The PDK used here is IHP SG13G2 with a modified .lib file: the timing, capacitance and power values were changed, while the .lef, .gds and wire RC files are unchanged. All results below are for the modified .lib, and differ from what the original PDK gives.

File: config.mk
export PLATFORM = ihp-sg13g2
export DESIGN_NAME = ir_prefetch
export DESIGN_NICKNAME = d
export VERILOG_FILES = /design/src/rtl/ir_prefetch.sv
export SDC_FILE = /design/constraint.sdc
export NUM_CORES = 1
export LEC_CHECK = 0
export ABC_AREA = 1
export BUFFER_PORTS_ARGS = -buffer_cell sg13g2_buf_4
export CORE_UTILIZATION = 62
export CTS_CLUSTER_DIAMETER = 100
export DETAILED_ROUTE_END_ITERATION = 10
export LIB_FILES = /design/modified/sg13g2_stdcell_typ_1p20V_25C.lib
export MAX_ROUTING_LAYER = Metal4
export PLACE_DENSITY = 0.95
export SLEW_MARGIN = 10
export SYNTH_ARGS = -nofsm -noshare
export SYNTH_HDL_FRONTEND = slang
export SYNTH_SLANG_ARGS = --single-unit
File: constraint.sdc
create_clock -name clk -period 2.4 [get_ports clk]
set_input_delay 0.24 -clock clk [delete_from_list [all_inputs] [get_ports clk]]
set_output_delay 0.24 -clock clk [all_outputs]
set_load 0.01 [all_outputs]
File: src/rtl/ir_prefetch.sv
// Instruction register fed by a DEPTH-entry prefetch queue, with flush and bypass.
// Optional sticky overflow/underflow flag on err when IR_ERR_FLAG_EN is defined.
module ir_prefetch #(
    parameter int DATA_WIDTH   = 8,
    parameter int OPCODE_WIDTH = 5,
    parameter int DEPTH        = 4
) (
    input  logic                               clk,
    input  logic                               rst,
    input  logic                               sclr,
    input  logic                               wr_en,
    input  logic [DATA_WIDTH-1:0]              busC,
    input  logic                               rd_en,
    output logic [OPCODE_WIDTH-1:0]            opcode,
    output logic [DATA_WIDTH-OPCODE_WIDTH-1:0] operand,
    output logic                               ir_valid,
    output logic                               empty,
    output logic                               full,
    output logic [$clog2(DEPTH+1)-1:0]         count,
    output logic                               err
);

    localparam int AW = $clog2(DEPTH);
    localparam int CW = $clog2(DEPTH+1);
    localparam int OW = DATA_WIDTH - OPCODE_WIDTH;

    logic [DATA_WIDTH-1:0] mem_q [DEPTH];
    logic [AW-1:0]         wptr_q, wptr_d;
    logic [AW-1:0]         rptr_q, rptr_d;
    logic [CW-1:0]         cnt_q, cnt_d;
    logic [DATA_WIDTH-1:0] ir_q, ir_d;
    logic                  vld_q, vld_d;

    logic empty_w, full_w;
    logic do_push, do_pop, bypass;

    assign empty_w = (cnt_q == '0);
    assign full_w  = (cnt_q == CW'(DEPTH));

    // An empty-queue read with a concurrent write takes busC straight into the IR.
    assign bypass  = !sclr && rd_en && wr_en && empty_w;
    assign do_pop  = !sclr && rd_en && !empty_w;
    assign do_push = !sclr && wr_en && !bypass && (!full_w || rd_en);

    always_comb begin
        wptr_d = wptr_q;
        rptr_d = rptr_q;
        cnt_d  = cnt_q;
        ir_d   = ir_q;
        vld_d  = vld_q;
        if (sclr) begin
            wptr_d = '0;
            rptr_d = '0;
            cnt_d  = '0;
            ir_d   = '0;
            vld_d  = 1'b0;
        end else begin
            if (do_push) wptr_d = wptr_q + AW'(1);
            if (do_pop)  rptr_d = rptr_q + AW'(1);
            cnt_d = cnt_q + CW'(do_push) - CW'(do_pop);
            if (do_pop) begin
                ir_d  = mem_q[rptr_q];
                vld_d = 1'b1;
            end else if (bypass) begin
                ir_d  = busC;
                vld_d = 1'b1;
            end else if (rd_en) begin
                vld_d = 1'b0;
            end
        end
    end

    always_ff @(posedge clk or negedge rst) begin
        if (!rst) begin
            wptr_q <= '0;
            rptr_q <= '0;
            cnt_q  <= '0;
            ir_q   <= '0;
            vld_q  <= 1'b0;
        end else begin
            wptr_q <= wptr_d;
            rptr_q <= rptr_d;
            cnt_q  <= cnt_d;
            ir_q   <= ir_d;
            vld_q  <= vld_d;
        end
    end

    // Storage needs no reset: pointers and count define what is live.
    always_ff @(posedge clk) begin
        if (do_push) mem_q[wptr_q] <= busC;
    end

`ifdef IR_ERR_FLAG_EN
    logic err_q;
    logic ovf, udf;

    assign ovf = !sclr && wr_en && full_w && !rd_en;
    assign udf = !sclr && rd_en && empty_w && !wr_en;

    always_ff @(posedge clk or negedge rst) begin
        if (!rst) begin
            err_q <= 1'b0;
        end else if (ovf || udf) begin
            err_q <= 1'b1;
        end
    end

    assign err = err_q;
`else
    assign err = 1'b0;
`endif

    assign opcode   = ir_q[DATA_WIDTH-1 -: OPCODE_WIDTH];
    assign operand  = ir_q[OW-1:0];
    assign ir_valid = vld_q;
    assign empty    = empty_w;
    assign full     = full_w;
    assign count    = cnt_q;

endmodule

File: ihp-sg13g2_excerpts/config.mk
# From ihp-sg13g2/config.mk (excerpt)
# A value set with ?= is a default, which the design's own settings replace.
export DONT_USE_CELLS += \
sg13g2_lgcp_1 \
sg13g2_sighold \
sg13g2_slgcp_1 \
sg13g2_dfrbp_2
export CORE_MARGIN ?= 17.5
export PLACE_DENSITY ?= 0.65
export MIN_ROUTING_LAYER    ?= Metal2
export MAX_ROUTING_LAYER    ?= Metal5
File: ihp-sg13g2_excerpts/tech.lef
# From ihp-sg13g2/lef/sg13g2_tech.lef (excerpt)
LAYER Metal2
  TYPE ROUTING ;
  DIRECTION VERTICAL ;
  PITCH 0.48 ;
  WIDTH 0.20 ;
END Metal2
LAYER Metal3
  TYPE ROUTING ;
  DIRECTION HORIZONTAL ;
  PITCH 0.42 ;
  WIDTH 0.20 ;
END Metal3
LAYER Metal4
  TYPE ROUTING ;
  DIRECTION VERTICAL ;
  PITCH 0.48 ;
  WIDTH 0.20 ;
END Metal4
LAYER Metal5
  TYPE ROUTING ;
  DIRECTION HORIZONTAL ;
  PITCH 0.42 ;
  WIDTH 0.20 ;
END Metal5
# From ihp-sg13g2/lef/sg13g2_stdcell.lef (excerpt)
SITE CoreSite
  CLASS CORE ;
  SIZE 0.48 BY 3.78 ;
END CoreSite
File: ihp-sg13g2_excerpts/setRC.tcl
# From ihp-sg13g2/setRC.tcl (excerpt)
# Resistance in kohm and capacitance in pF, per um of wire. Final timing uses extracted values instead.
set_layer_rc -layer Metal2 -resistance 2.53519E-03 -capacitance 1.69121E-04
set_layer_rc -layer Metal3 -resistance 1.54329E-03 -capacitance 1.82832E-04
set_layer_rc -layer Metal4 -resistance 6.31424E-04 -capacitance 1.66454E-04
set_layer_rc -layer Metal5 -resistance 6.84051E-04 -capacitance 8.57431E-05
set_wire_rc -signal -resistance 2.07259E-03 -capacitance 1.73072E-04
set_wire_rc -clock -resistance 2.48603E-03 -capacitance 1.44812E-04
File: ihp-sg13g2_excerpts/modified/cells.lib
/* Modified .lib (not the original IHP SG13G2 values) */
/* An excerpt, not the whole library; the values are the modified ones that the flow read. It holds,
   for a selection of cell families, the type with the most instances after synthesis of the first
   run. It also covers part of the worst setup path after synthesis of the first run. Delay tables
   are given for some arcs of that path, cut to the rows and columns near its slews and loads. Where
   several tables fit an arc's edges, the slowest sets its delay; tables that set no delay on this
   path are left out. The other tables are samples, cut to their first index points. Other cells,
   attributes and tables are omitted. */
/* /design/modified/sg13g2_stdcell_typ_1p20V_25C.lib (modified) */
library (sg13g2_stdcell_typ_1p20V_25C) {
  delay_model : table_lookup;
  capacitive_load_unit (1,pf);
  leakage_power_unit : "1pW";
  time_unit : "1ns";
  voltage_unit : "1V";
  input_threshold_pct_fall : 50;
  input_threshold_pct_rise : 50;
  nom_voltage : 1.2;
  output_threshold_pct_fall : 50;
  output_threshold_pct_rise : 50;
  slew_lower_threshold_pct_fall : 20;
  slew_lower_threshold_pct_rise : 20;
  slew_upper_threshold_pct_fall : 80;
  slew_upper_threshold_pct_rise : 80;
  power_lut_template (POWER_7x7ds1) {
    variable_1 : input_transition_time;
    variable_2 : total_output_net_capacitance;
  }
  lu_table_template (TIMING_DELAY_7x7ds1) {
    variable_1 : input_net_transition;
    variable_2 : total_output_net_capacitance;
  }
  power_lut_template (passive_POWER_7x1ds1) {
    variable_1 : input_transition_time;
  }
  cell (sg13g2_a21oi_1) {
    area : 9.072;
    cell_leakage_power : 169.426;
    pin (Y) {
      direction : "output";
      function : "!((A1*A2)+B1)";
      internal_power () {
        related_pin : "B1";
        rise_power (POWER_7x7ds1) {
          index_1 ("0.0186, 0.0966, 0.174");
          index_2 ("0.001, 0.0234");
          values ( \
            "0.00180792, 0.00216864", \
            "0.00176, 0.00196801", \
            "0.00188415, 0.00190629" \
          );
        }
      }
    }
    pin (A1) {
      direction : "input";
      capacitance : 0.00352629;
    }
    pin (A2) {
      direction : "input";
      capacitance : 0.0035679;
    }
    pin (B1) {
      direction : "input";
      capacitance : 0.0033676;
    }
  }
  cell (sg13g2_a21oi_2) {
    area : 14.5152;
    pin (Y) {
      direction : "output";
      function : "!((A1*A2)+B1)";
      timing () {
        related_pin : "B1";
        timing_sense : negative_unate;
        timing_type : combinational;
        when : "(A1 * !A2)";
        cell_rise (TIMING_DELAY_7x7ds1) {
          index_1 ("0.0186, 0.0966, 0.174");
          index_2 ("0.001, 0.0468, 0.078");
          values ( \
            "0.0285414, 0.125811, 0.19009", \
            "0.0468986, 0.150828, 0.215273", \
            "0.0576299, 0.174898, 0.240091" \
          );
        }
      }
    }
    pin (A1) {
      direction : "input";
      capacitance : 0.00680126;
    }
    pin (A2) {
      direction : "input";
      capacitance : 0.00711393;
    }
    pin (B1) {
      direction : "input";
      capacitance : 0.00659893;
    }
  }
  cell (sg13g2_buf_1) {
    area : 7.2576;
    cell_leakage_power : 112.523;
    pin (X) {
      direction : "output";
      function : "A";
    }
    pin (A) {
      direction : "input";
      capacitance : 0.00244446;
    }
  }
  cell (sg13g2_buf_16) {
    area : 45.36;
    pin (X) {
      direction : "output";
      function : "A";
      timing () {
        related_pin : "A";
        timing_sense : positive_unate;
        timing_type : combinational;
        cell_fall (TIMING_DELAY_7x7ds1) {
          index_1 ("0.0186, 0.0966");
          index_2 ("0.001, 0.3744, 0.624");
          values ( \
            "0.0473422, 0.09717, 0.123984", \
            "0.0751177, 0.125916, 0.152664" \
          );
        }
      }
    }
    pin (A) {
      direction : "input";
      capacitance : 0.0184139;
    }
  }
  cell (sg13g2_buf_8) {
    area : 23.5872;
    pin (X) {
      direction : "output";
      function : "A";
      timing () {
        related_pin : "A";
        timing_sense : positive_unate;
        timing_type : combinational;
        cell_rise (TIMING_DELAY_7x7ds1) {
          index_1 ("0.0966, 0.174, 0.3294");
          index_2 ("0.001, 0.1872");
          values ( \
            "0.0702589, 0.125771", \
            "0.088707, 0.145692", \
            "0.115383, 0.175715" \
          );
        }
      }
    }
    pin (A) {
      direction : "input";
      capacitance : 0.00925104;
    }
  }
  cell (sg13g2_dfrbpq_1) {
    area : 48.9888;
    cell_leakage_power : 643.25;
    pin (Q) {
      direction : "output";
      function : "IQ";
      timing () {
        related_pin : "CLK";
        timing_sense : non_unate;
        timing_type : rising_edge;
        cell_rise (TIMING_DELAY_7x7ds1) {
          index_1 ("0.0186, 0.0966");
          index_2 ("0.001, 0.0234");
          values ( \
            "0.126613, 0.17946", \
            "0.157045, 0.210359" \
          );
        }
      }
    }
    pin (CLK) {
      direction : "input";
      capacitance : 0.00268659;
      internal_power () {
        rise_power (passive_POWER_7x1ds1) {
          index_1 ("0.0186, 0.0966, 0.174");
          values ( \
            "0.00894791, 0.00863501, 0.00865639" \
          );
        }
      }
    }
    pin (D) {
      direction : "input";
      capacitance : 0.00137703;
    }
    pin (RESET_B) {
      direction : "input";
      capacitance : 0.00493406;
    }
    ff (IQ,IQN) {
      clear : "RESET_B'";
      clocked_on : "CLK";
      next_state : "D";
    }
  }
  cell (sg13g2_inv_1) {
    area : 5.4432;
    cell_leakage_power : 107.105;
    pin (Y) {
      direction : "output";
      function : "!(A)";
    }
    pin (A) {
      direction : "input";
      capacitance : 0.00329757;
    }
  }
  cell (sg13g2_inv_2) {
    area : 7.2576;
    pin (Y) {
      direction : "output";
      function : "!(A)";
      timing () {
        related_pin : "A";
        timing_sense : negative_unate;
        timing_type : combinational;
        cell_fall (TIMING_DELAY_7x7ds1) {
          index_1 ("0.0186, 0.0966");
          index_2 ("0.001, 0.0468");
          values ( \
            "0.0133232, 0.0551835", \
            "0.0263479, 0.0902817" \
          );
        }
      }
    }
    pin (A) {
      direction : "input";
      capacitance : 0.00652611;
    }
  }
  cell (sg13g2_nand2_1) {
    area : 7.2576;
    cell_leakage_power : 113.744;
    pin (Y) {
      direction : "output";
      function : "!(A*B)";
      timing () {
        related_pin : "A";
        timing_sense : negative_unate;
        timing_type : combinational;
        cell_rise (TIMING_DELAY_7x7ds1) {
          index_1 ("0.0186, 0.0966, 0.174");
          index_2 ("0.001, 0.0234, 0.039");
          values ( \
            "0.0238539, 0.0912033, 0.136601", \
            "0.0458909, 0.135989, 0.183006", \
            "0.0568883, 0.171473, 0.224106" \
          );
        }
      }
    }
    pin (A) {
      direction : "input";
      capacitance : 0.00357855;
    }
    pin (B) {
      direction : "input";
      capacitance : 0.00369287;
    }
  }
  cell (sg13g2_nor2_1) {
    area : 7.2576;
    cell_leakage_power : 83.7527;
    pin (Y) {
      direction : "output";
      function : "!(A+B)";
      internal_power () {
        related_pin : "B";
        rise_power (POWER_7x7ds1) {
          index_1 ("0.0186, 0.0966");
          index_2 ("0.001, 0.0234, 0.039");
          values ( \
            "0.00173909, 0.00206437, 0.00206633", \
            "0.00167415, 0.00186717, 0.00189482" \
          );
        }
      }
    }
    pin (A) {
      direction : "input";
      capacitance : 0.00440899;
    }
    pin (B) {
      direction : "input";
      capacitance : 0.00423264;
    }
  }
  cell (sg13g2_nor2_2) {
    area : 10.8864;
    pin (Y) {
      direction : "output";
      function : "!(A+B)";
      timing () {
        related_pin : "B";
        timing_sense : negative_unate;
        timing_type : combinational;
        cell_rise (TIMING_DELAY_7x7ds1) {
          index_1 ("0.0186, 0.0966, 0.174");
          index_2 ("0.001, 0.0234, 0.039, 0.0648");
          values ( \
            "0.0186365, 0.0595903, 0.086985, 0.131857", \
            "0.0309509, 0.0799452, 0.107955, 0.153141", \
            "0.0372876, 0.0969678, 0.127455, 0.173885" \
          );
        }
        cell_fall (TIMING_DELAY_7x7ds1) {
          index_1 ("0.0186, 0.0966");
          index_2 ("0.001, 0.0234, 0.039");
          values ( \
            "0.0118543, 0.0285662, 0.0390329", \
            "0.02318, 0.0522299, 0.065664" \
          );
        }
      }
    }
    pin (A) {
      direction : "input";
      capacitance : 0.00841481;
    }
    pin (B) {
      direction : "input";
      capacitance : 0.00812626;
    }
  }
  cell (sg13g2_nor2b_2) {
    area : 12.7008;
    pin (Y) {
      direction : "output";
      function : "!(A+!B_N)";
      timing () {
        related_pin : "A";
        timing_sense : negative_unate;
        timing_type : combinational;
        cell_fall (TIMING_DELAY_7x7ds1) {
          index_1 ("0.0186, 0.0966, 0.174");
          index_2 ("0.001, 0.0468");
          values ( \
            "0.0120313, 0.0457271", \
            "0.0235773, 0.0734472", \
            "0.0296528, 0.094293" \
          );
        }
      }
    }
    pin (A) {
      direction : "input";
      capacitance : 0.00822389;
    }
    pin (B_N) {
      direction : "input";
      capacitance : 0.00388668;
    }
  }
  cell (sg13g2_o21ai_1) {
    area : 9.072;
    cell_leakage_power : 214.022;
    pin (Y) {
      direction : "output";
      function : "!((A1+A2)*B1)";
      timing () {
        related_pin : "A1";
        timing_sense : negative_unate;
        timing_type : combinational;
        cell_rise (TIMING_DELAY_7x7ds1) {
          index_1 ("0.0186, 0.0966, 0.174");
          index_2 ("0.001, 0.0234");
          values ( \
            "0.0414417, 0.138649", \
            "0.0591159, 0.15874", \
            "0.0706081, 0.175934" \
          );
        }
      }
    }
    pin (A1) {
      direction : "input";
      capacitance : 0.00367499;
    }
    pin (A2) {
      direction : "input";
      capacitance : 0.00364125;
    }
    pin (B1) {
      direction : "input";
      capacitance : 0.0034985;
    }
  }
  cell (sg13g2_tiehi) {
    area : 7.2576;
    cell_leakage_power : 55.7435;
    pin (L_HI) {
      direction : "output";
      function : "1";
    }
  }
  cell (sg13g2_xor2_1) {
    area : 14.5152;
    cell_leakage_power : 210.691;
    pin (X) {
      direction : "output";
      function : "(A^B)";
      timing () {
        related_pin : "A";
        timing_sense : non_unate;
        timing_type : combinational;
        cell_rise (TIMING_DELAY_7x7ds1) {
          index_1 ("0.0186, 0.0966, 0.174");
          index_2 ("0.001, 0.0234");
          values ( \
            "0.0452192, 0.146814", \
            "0.0672515, 0.172301", \
            "0.0807345, 0.193755" \
          );
        }
      }
    }
    pin (A) {
      direction : "input";
      capacitance : 0.00821574;
    }
    pin (B) {
      direction : "input";
      capacitance : 0.00734392;
    }
  }
}
(results with the modified .lib)
The excerpt's cells in the synthesized netlist of the first run
instances and area
  cell                          count  area (sq um)
  a21oi_1                       59     535.2
  dfrbpq_1                      48     2351.5
  inv_1                         44     239.5
  nor2_1                        37     268.5
  o21ai_1                       28     254.0
  buf_1                         8      58.1
  nor2_2                        7      76.2
  buf_8                         4      94.3
  nand2_1                       3      21.8
  a21oi_2                       2      29.0
  inv_2                         2      14.5
  buf_16                        1      45.4
  xor2_1                        1      14.5
  nor2b_2                       1      12.7
  tiehi                         1      7.3
  types not in the excerpt (9)  26     295.4
  all cells                     272    4318.0

Slew, load and delay along the worst setup path after synthesis of the first run
Ideal clock, no wire load.

launch
  path type = input to register
  input arrival = 0.2400 ns

arcs
  cell     pins   edge in and out  input transition (ns)  output load (pF)  arc delay (ns)  arrival at the output (ns)
  buf_16   A->X   fall->fall       0.0000                 0.0417            0.0461          0.2861
  nor2_2   B->Y   fall->rise       0.0174                 0.0102            0.0352          0.3214
  inv_2    A->Y   rise->fall       0.0356                 0.0083            0.0237          0.3450
  nor3_2   B->Y   fall->rise       0.0168                 0.0163            0.0794          0.4244
  nor2b_2  A->Y   rise->fall       0.0840                 0.0271            0.0486          0.4731
  nor2_2   B->Y   fall->rise       0.0365                 0.0105            0.0396          0.5127
  inv_2    A->Y   rise->fall       0.0381                 0.0194            0.0356          0.5482
  nor2_2   B->Y   fall->rise       0.0294                 0.0398            0.0912          0.6395
  buf_8    A->X   rise->rise       0.1078                 0.0528            0.0884          0.7279
  nor2_2   B->Y   rise->fall       0.0322                 0.0064            0.0184          0.7463
  a21oi_2  B1->Y  fall->rise       0.0160                 0.0014            0.0287          0.7750

at the end point
  arrival = 0.7750 ns
  data required time = 2.3055 ns
  slack = 1.5305 ns

(results with the modified .lib)
==> results.sh, run 1 <==
export IMPL_initial_core_util_pct=65.5
export IMPL_endpoint_kind="flop"
export IMPL_grt_pass1_wl_um=12100
export IMPL_layout_setup_ws_ns=1.38
export IMPL_clockBufferDepth=2
export IMPL_rrSetupSlack_ns=1.38
export IMPL_drt_iter0_markers=164
export IMPL_grt_use_total_pct=10.9
export IMPL_htreeDepth=3
export IMPL_die_x_um=118
export IMPL_antenna_cells=0
export IMPL_path_class="flop to flop"
export IMPL_timing_rr_start="count[1]$_DFF_PN0_"
export IMPL_final_core_util_pct=75.7
export IMPL_clk_pin_slew_ns=0.03
export IMPL_syn_inst=272
export IMPL_finalSetupViolCount=0
export IMPL_crit_fanout=8
export IMPL_fp_dieH_um=118
export IMPL_rsz0062_at_grt="no"
export IMPL_clock_root_buffer="buf_4"
export IMPL_ys_seq_elements=48
export IMPL_cts_resized=0
export IMPL_nNetsFinal=359
export IMPL_hold_path_class="primary input to async pin"
export IMPL_insertion_delay_ns=0.16
export IMPL_fmax_mhz=981
export IMPL_relSlewSlack_pct=90.6
export IMPL_cp_arrival_ns=1.08
export IMPL_maxSlewViolCount=0
export IMPL_hold_viol_final=0
export IMPL_cts_tree="done"
export IMPL_ff2ff_path_depth=8
export IMPL_io_buffers=26
export IMPL_drtPass1Iterations=5
export IMPL_die_area_sq_um=14000
export IMPL_drc=0
export IMPL_cts_buffers=9
export IMPL_yosysTopAreaCell="dfrbpq_1"
export IMPL_ys_seq_area_share_pct=54.5
export IMPL_outcome="finished clean"
export IMPL_ir_worst_vdd_mv=2.17
export IMPL_postCtsHoldBufs=0
export IMPL_yosys_warnings=1
export IMPL_synth_area_leaders="dfrbpq_1 (54%), a21oi_1 (12%), nor2_1 (6.2%)"
export IMPL_timing_rr_end="ir_q[7]$_DFFE_PN0P_"
export IMPL_post_synth_top_area_fraction_pct=54.5
export IMPL_dp_slack_ns=1.30
export IMPL_overflow=0
export IMPL_synth_cell_types=24
export IMPL_clock_skew_ns=0.00188
export IMPL_ys_top_cells_by_count="a21oi_1 (59), dfrbpq_1 (48), inv_1 (44), nor2_1 (37), o21ai_1 (28)"
export IMPL_drt_wl_total_um=7430
export IMPL_tightest_slew_ns=0.236
export IMPL_fin_hold_ws_ns=0.214
export IMPL_ioPinCount=28
export IMPL_cp_start_kind="flop"
export IMPL_synth_area_sq_um=4320
export IMPL_tap_cells=0
export IMPL_fin_crit_sh_pct=42.5
export IMPL_drt_vias_per_instance=5.84
export IMPL_leakagePower_uw=0.141
export IMPL_drtAntennaViolNets=0
export IMPL_syn_area_per_cell_sq_um=15.9
export IMPL_fanout_violations=0
export IMPL_dr_total_vias=2009
export IMPL_pwr_density_cell_nw_per_um2=386
export IMPL_antenna_found_initial=0
export IMPL_core_sq_um=6590
export IMPL_cp_required_ns=2.46
export IMPL_place_hpwl_um=5980
export IMPL_period_needed_ns=1.02
export IMPL_cts_sinks=48
export IMPL_grt_max_degree=9
export IMPL_place_gp_congestion=0.582
export IMPL_rows=21
export IMPL_area_growth_pct=15.5
export IMPL_yosysMostFrequentCell="a21oi_1"
export IMPL_first_global_vias=1955
export IMPL_wl_per_cell_um=21.6
export IMPL_setup_tns_ns=0
export IMPL_cts_setup_buffers=0
export IMPL_drive_gt1_share_pct=15.1
export IMPL_max_cap_viol_count=0
export IMPL_synth_top_flop_cell="dfrbpq_1"
power breakdown:
group,switching [uW],internal [uW],total (uW)
Sequential,94.7,1090,1180
Clock,160,188,348
Combinational,232,162,394
layout make-up:
| class | instances | area [sq um] |
|---|---|---|
| Sequential cell | 48 | 2350 |
| Fill cell | 289 | 1600 |
| Multi-Input combinational cell | 162 | 1490 |
| Timing Repair Buffer | 46 | 523 |
| Inverter | 46 | 254 |
| Tie cell | 33 | 240 |
| Clock buffer | 9 | 131 |
worst max path at each step:
stage | from | endpoint | slack (ns) | cells past startpoint
after floorplan | sclr | mem_q[3][6]$_DFFE_PP_ | 1.53 | 11
after global placement | rd_en | ir_q[7]$_DFFE_PN0P_ | 1.37 | 11
after detailed placement | rd_en | ir_q[7]$_DFFE_PN0P_ | 1.30 | 11
after CTS | count[1]$_DFF_PN0_ | ir_q[7]$_DFFE_PN0P_ | 1.38 | 8
after global routing | count[1]$_DFF_PN0_ | ir_q[7]$_DFFE_PN0P_ | 1.31 | 8
final | count[1]$_DFF_PN0_ | ir_q[7]$_DFFE_PN0P_ | 1.38 | 8
flip-flops by register name (all words and copies together), names as in the netlist:
signal	flops
count	3
ir_q	8
ir_valid	1
mem_q	32
rptr_q	2
wptr_q	2
cells by family after synthesis:
| group | share of synthesized area [%] |
|---|---|
| XOR/XNOR | 0.336 |
| flip-flops | 54.5 |
| AND/OR/NAND/NOR | 12.6 |
| buffers and inverters | 10.7 |
| other | 0.336 |
| AO/OA/AOI/OAI | 21.6 |
metrics by stage:
| stage | cells | cell area, sq um | power, uW |
|---|---|---|---|
| floorplan | 303 | 4540 | 1420 |
| global placement | 335 | 4860 | 1560 |
| detailed placement | 335 | 4860 | 1580 |
| CTS | 344 | 4990 | 1940 |
| global route | 344 | 4990 | 2030 |
| finish | 344 | 4990 | 1930 |
metal layers:
metal	routed length [um]	global-route usage, %	share of wire (%)
Metal4	409	0	5.5
Metal5	0	-	0
Metal3	3070	11.1	41
Metal2	3950	21.5	53
critical path: stages (launching register included):
cell	delay, ns
dfrbpq_1	0.22
nor3_2	0.13
nor2_1	0.10
nor2_1	0.12
inv_1	0.06
nor2_2	0.07
buf_1	0.14
a21oi_1	0.05
a22oi_1	0.05
placed cells by master (no fill, tap or decap), types with 7 or more instances in the layout:
cell type,count
a21oi_1,59
a22oi_1,8
o21ai_1,28
buf_4,35
dfrbpq_1,48
buf_1,20
inv_1,44
nor2_1,37
tiehi,32
nor2_2,7
(Power assumes the default switching activity.)
==> run 2: changes to the inputs <==
--- a/config.mk
+++ b/config.mk
@@ -7,12 +7,12 @@
 export LEC_CHECK = 0
 export ABC_AREA = 1
 export BUFFER_PORTS_ARGS = -buffer_cell sg13g2_buf_4
-export CORE_UTILIZATION = 62
+export CORE_UTILIZATION = 52
 export CTS_CLUSTER_DIAMETER = 100
 export DETAILED_ROUTE_END_ITERATION = 10
 export LIB_FILES = /design/modified/sg13g2_stdcell_typ_1p20V_25C.lib
 export MAX_ROUTING_LAYER = Metal4
-export PLACE_DENSITY = 0.95
+export PLACE_DENSITY = 0.89
 export SLEW_MARGIN = 10
 export SYNTH_ARGS = -nofsm -noshare
 export SYNTH_HDL_FRONTEND = slang
==> constraint.sdc (replaced) <==
create_clock -name clk -period 0.92 [get_ports clk]
set_input_delay 0.092 -clock clk [delete_from_list [all_inputs] [get_ports clk]]
set_output_delay 0.092 -clock clk [all_outputs]
set_load 0.01 [all_outputs]
(results with the modified .lib)
==> results.sh, run 2 (synthesized netlist as in run 1, its figures left out) <==
export IMPL_period_needed_ns=0.869
export IMPL_ff_latch_area_sq_um=2350
export IMPL_insertion_delay_ns=0.17
export IMPL_final_cell_mix="a21oi_1 (59), dfrbpq_1 (47), inv_1 (44)"
export IMPL_fp_dieH_um=126
export IMPL_antenna_found_initial=0
export IMPL_grt_max_degree=9
export IMPL_io_buffers=26
export IMPL_clock_skew_ns=0.00362
export IMPL_drtPass1Iterations=4
export IMPL_initial_core_util_pct=54.8
export IMPL_fmax_mhz=1150
export IMPL_dpl_cell_area_sq_um=4940
export IMPL_area_growth_pct=17.9
export IMPL_endpoint_kind="flop"
export IMPL_first_global_vias=2031
export IMPL_grt_pass1_wl_um=12200
export IMPL_cts_sinks=48
export IMPL_place_gp_congestion=0.584
export IMPL_nNetsFinal=368
export IMPL_place_hpwl_um=6040
export IMPL_dr_total_vias=2002
export IMPL_relSlewSlack_pct=92.1
export IMPL_drive_gt1_share_pct=17.0
export IMPL_cp_arrival_ns=0.94
export IMPL_htreeDepth=3
export IMPL_final_common_cell="a21oi_1"
export IMPL_tightest_slew_ns=0.198
export IMPL_largest_register="mem_q"
export IMPL_hold_path_class="primary input to async pin"
export IMPL_overflow=0
export IMPL_drt_vias_per_instance=5.67
export IMPL_clockBufferDepth=2
export IMPL_fin_crit_sh_pct=94.5
export IMPL_core_sq_um=7890
export IMPL_hold_viol_final=0
export IMPL_cp_start_kind="flop"
export IMPL_clk_pin_slew_ns=0.03
export IMPL_finalSetupViolCount=0
export IMPL_cp_required_ns=0.99
export IMPL_wl_per_cell_um=21.4
export IMPL_maxSlewViolCount=0
export IMPL_drt_wl_total_um=7560
export IMPL_rrSetupSlack_ns=0.05
export IMPL_grt_use_total_pct=9.49
export IMPL_ir_worst_vdd_mv=5.56
export IMPL_outcome="finished clean"
export IMPL_rows=23
export IMPL_postLayoutCellArea_sq_um=5090
export IMPL_leakagePower_uw=0.210
export IMPL_postCtsHoldBufs=0
export IMPL_largest_reg_flops=32
export IMPL_multi_input_area_sq_um=1490
export IMPL_fillers=409
export IMPL_cts_buffers=9
export IMPL_drtAntennaViolNets=0
export IMPL_pwr_density_cell_nw_per_um2=999
export IMPL_clock_root_buffer="buf_4"
export IMPL_max_cap_viol_count=0
export IMPL_antenna_cells=0
export IMPL_fanout_violations=0
export IMPL_tap_cells=0
export IMPL_path_class="flop to flop"
export IMPL_die_x_um=126
export IMPL_crit_fanout=8
export IMPL_drc=0
export IMPL_p_total_uw=5080
export IMPL_die_area_sq_um=15900
export IMPL_ioPinCount=28
export IMPL_cts_tree="done"
export IMPL_drt_iter0_markers=141
run 2: changes by cell type in the layout (fill, tap and decap cells not counted):
cell      delta
buf_2        +5
dfrbpq_2     +1
buf_4        +1
dfrbpq_1     -1
buf_1        +2
buf_8        +1
run 2: final timing paths:
kind	cells past startpoint	to	start
setup / recovery	9	mem_q[2][6]$_DFFE_PP_	count[2]$_DFF_PN0_
hold / removal	1	count[1]$_DFF_PN0_	rst
setup reg to reg	9	mem_q[2][6]$_DFFE_PP_	count[2]$_DFF_PN0_
hold reg to reg	2	mem_q[3][2]$_DFFE_PP_	mem_q[3][2]$_DFFE_PP_
max in group asynchronous	2	ir_q[0]$_DFFE_PN0P_	rst
min in group clk	2	count[0]$_DFF_PN0_	sclr
run 2: what timing repair did:
item / in CTS / in global routing
setup endpoints to repair: 0 / 28
resized for setup: 0 / 4
setup buffers: 0 / 2
run 2: metrics by stage:
stage / hold slack (ns) / utilization [%] / setup WS [ns] / setup TNS, ns / instances
3_5_place_dp: 0.221 / 62.6 / 0.0459 / 0 / 342
2_1_floorplan: 0.171 / - / 0.105 / 0 / 303
5_1_grt: 0.0480 / 64.5 / -0.00279 / -0.00279 / 353
6_report: 0.0594 / 64.5 / 0.0506 / 0 / 353
4_1_cts: 0.0566 / 64.3 / 0.0328 / 0 / 351
3_3_place_gp: 0.220 / 62.6 / 0.0851 / 0 / 342
run 2: per-layer routing:
metal,vias to the layer above,global-route usage [%],routed length (um)
Metal2,902,16.9,3870
Metal4,0,0,232
Metal1,1058,-,-
Metal5,-,-,0
Metal3,42,11.0,3460
run 2: area by class of cell:
type	instances	area share, %
Clock buffer	9	2.57
Inverter	46	4.99
Multi-Input combinational cell	162	29.3
Sequential cell	48	46.2
Tie cell	33	4.71
Timing Repair Buffer	55	12.2
run 2: power breakdown:
part	internal [uW]	switching, uW
registers	2840	238
clock network	491	430
logic	455	624
run 2: critical path, stage by stage (launching register included):
cell and delay (ns):
dfrbpq_1 0.20, inv_1 0.04, nor3_1 0.12, nor3_2 0.06, nor2b_2 0.04, buf_1 0.10, nor3_2 0.04, buf_2 0.10
nor2_1 0.05, a21oi_1 0.02
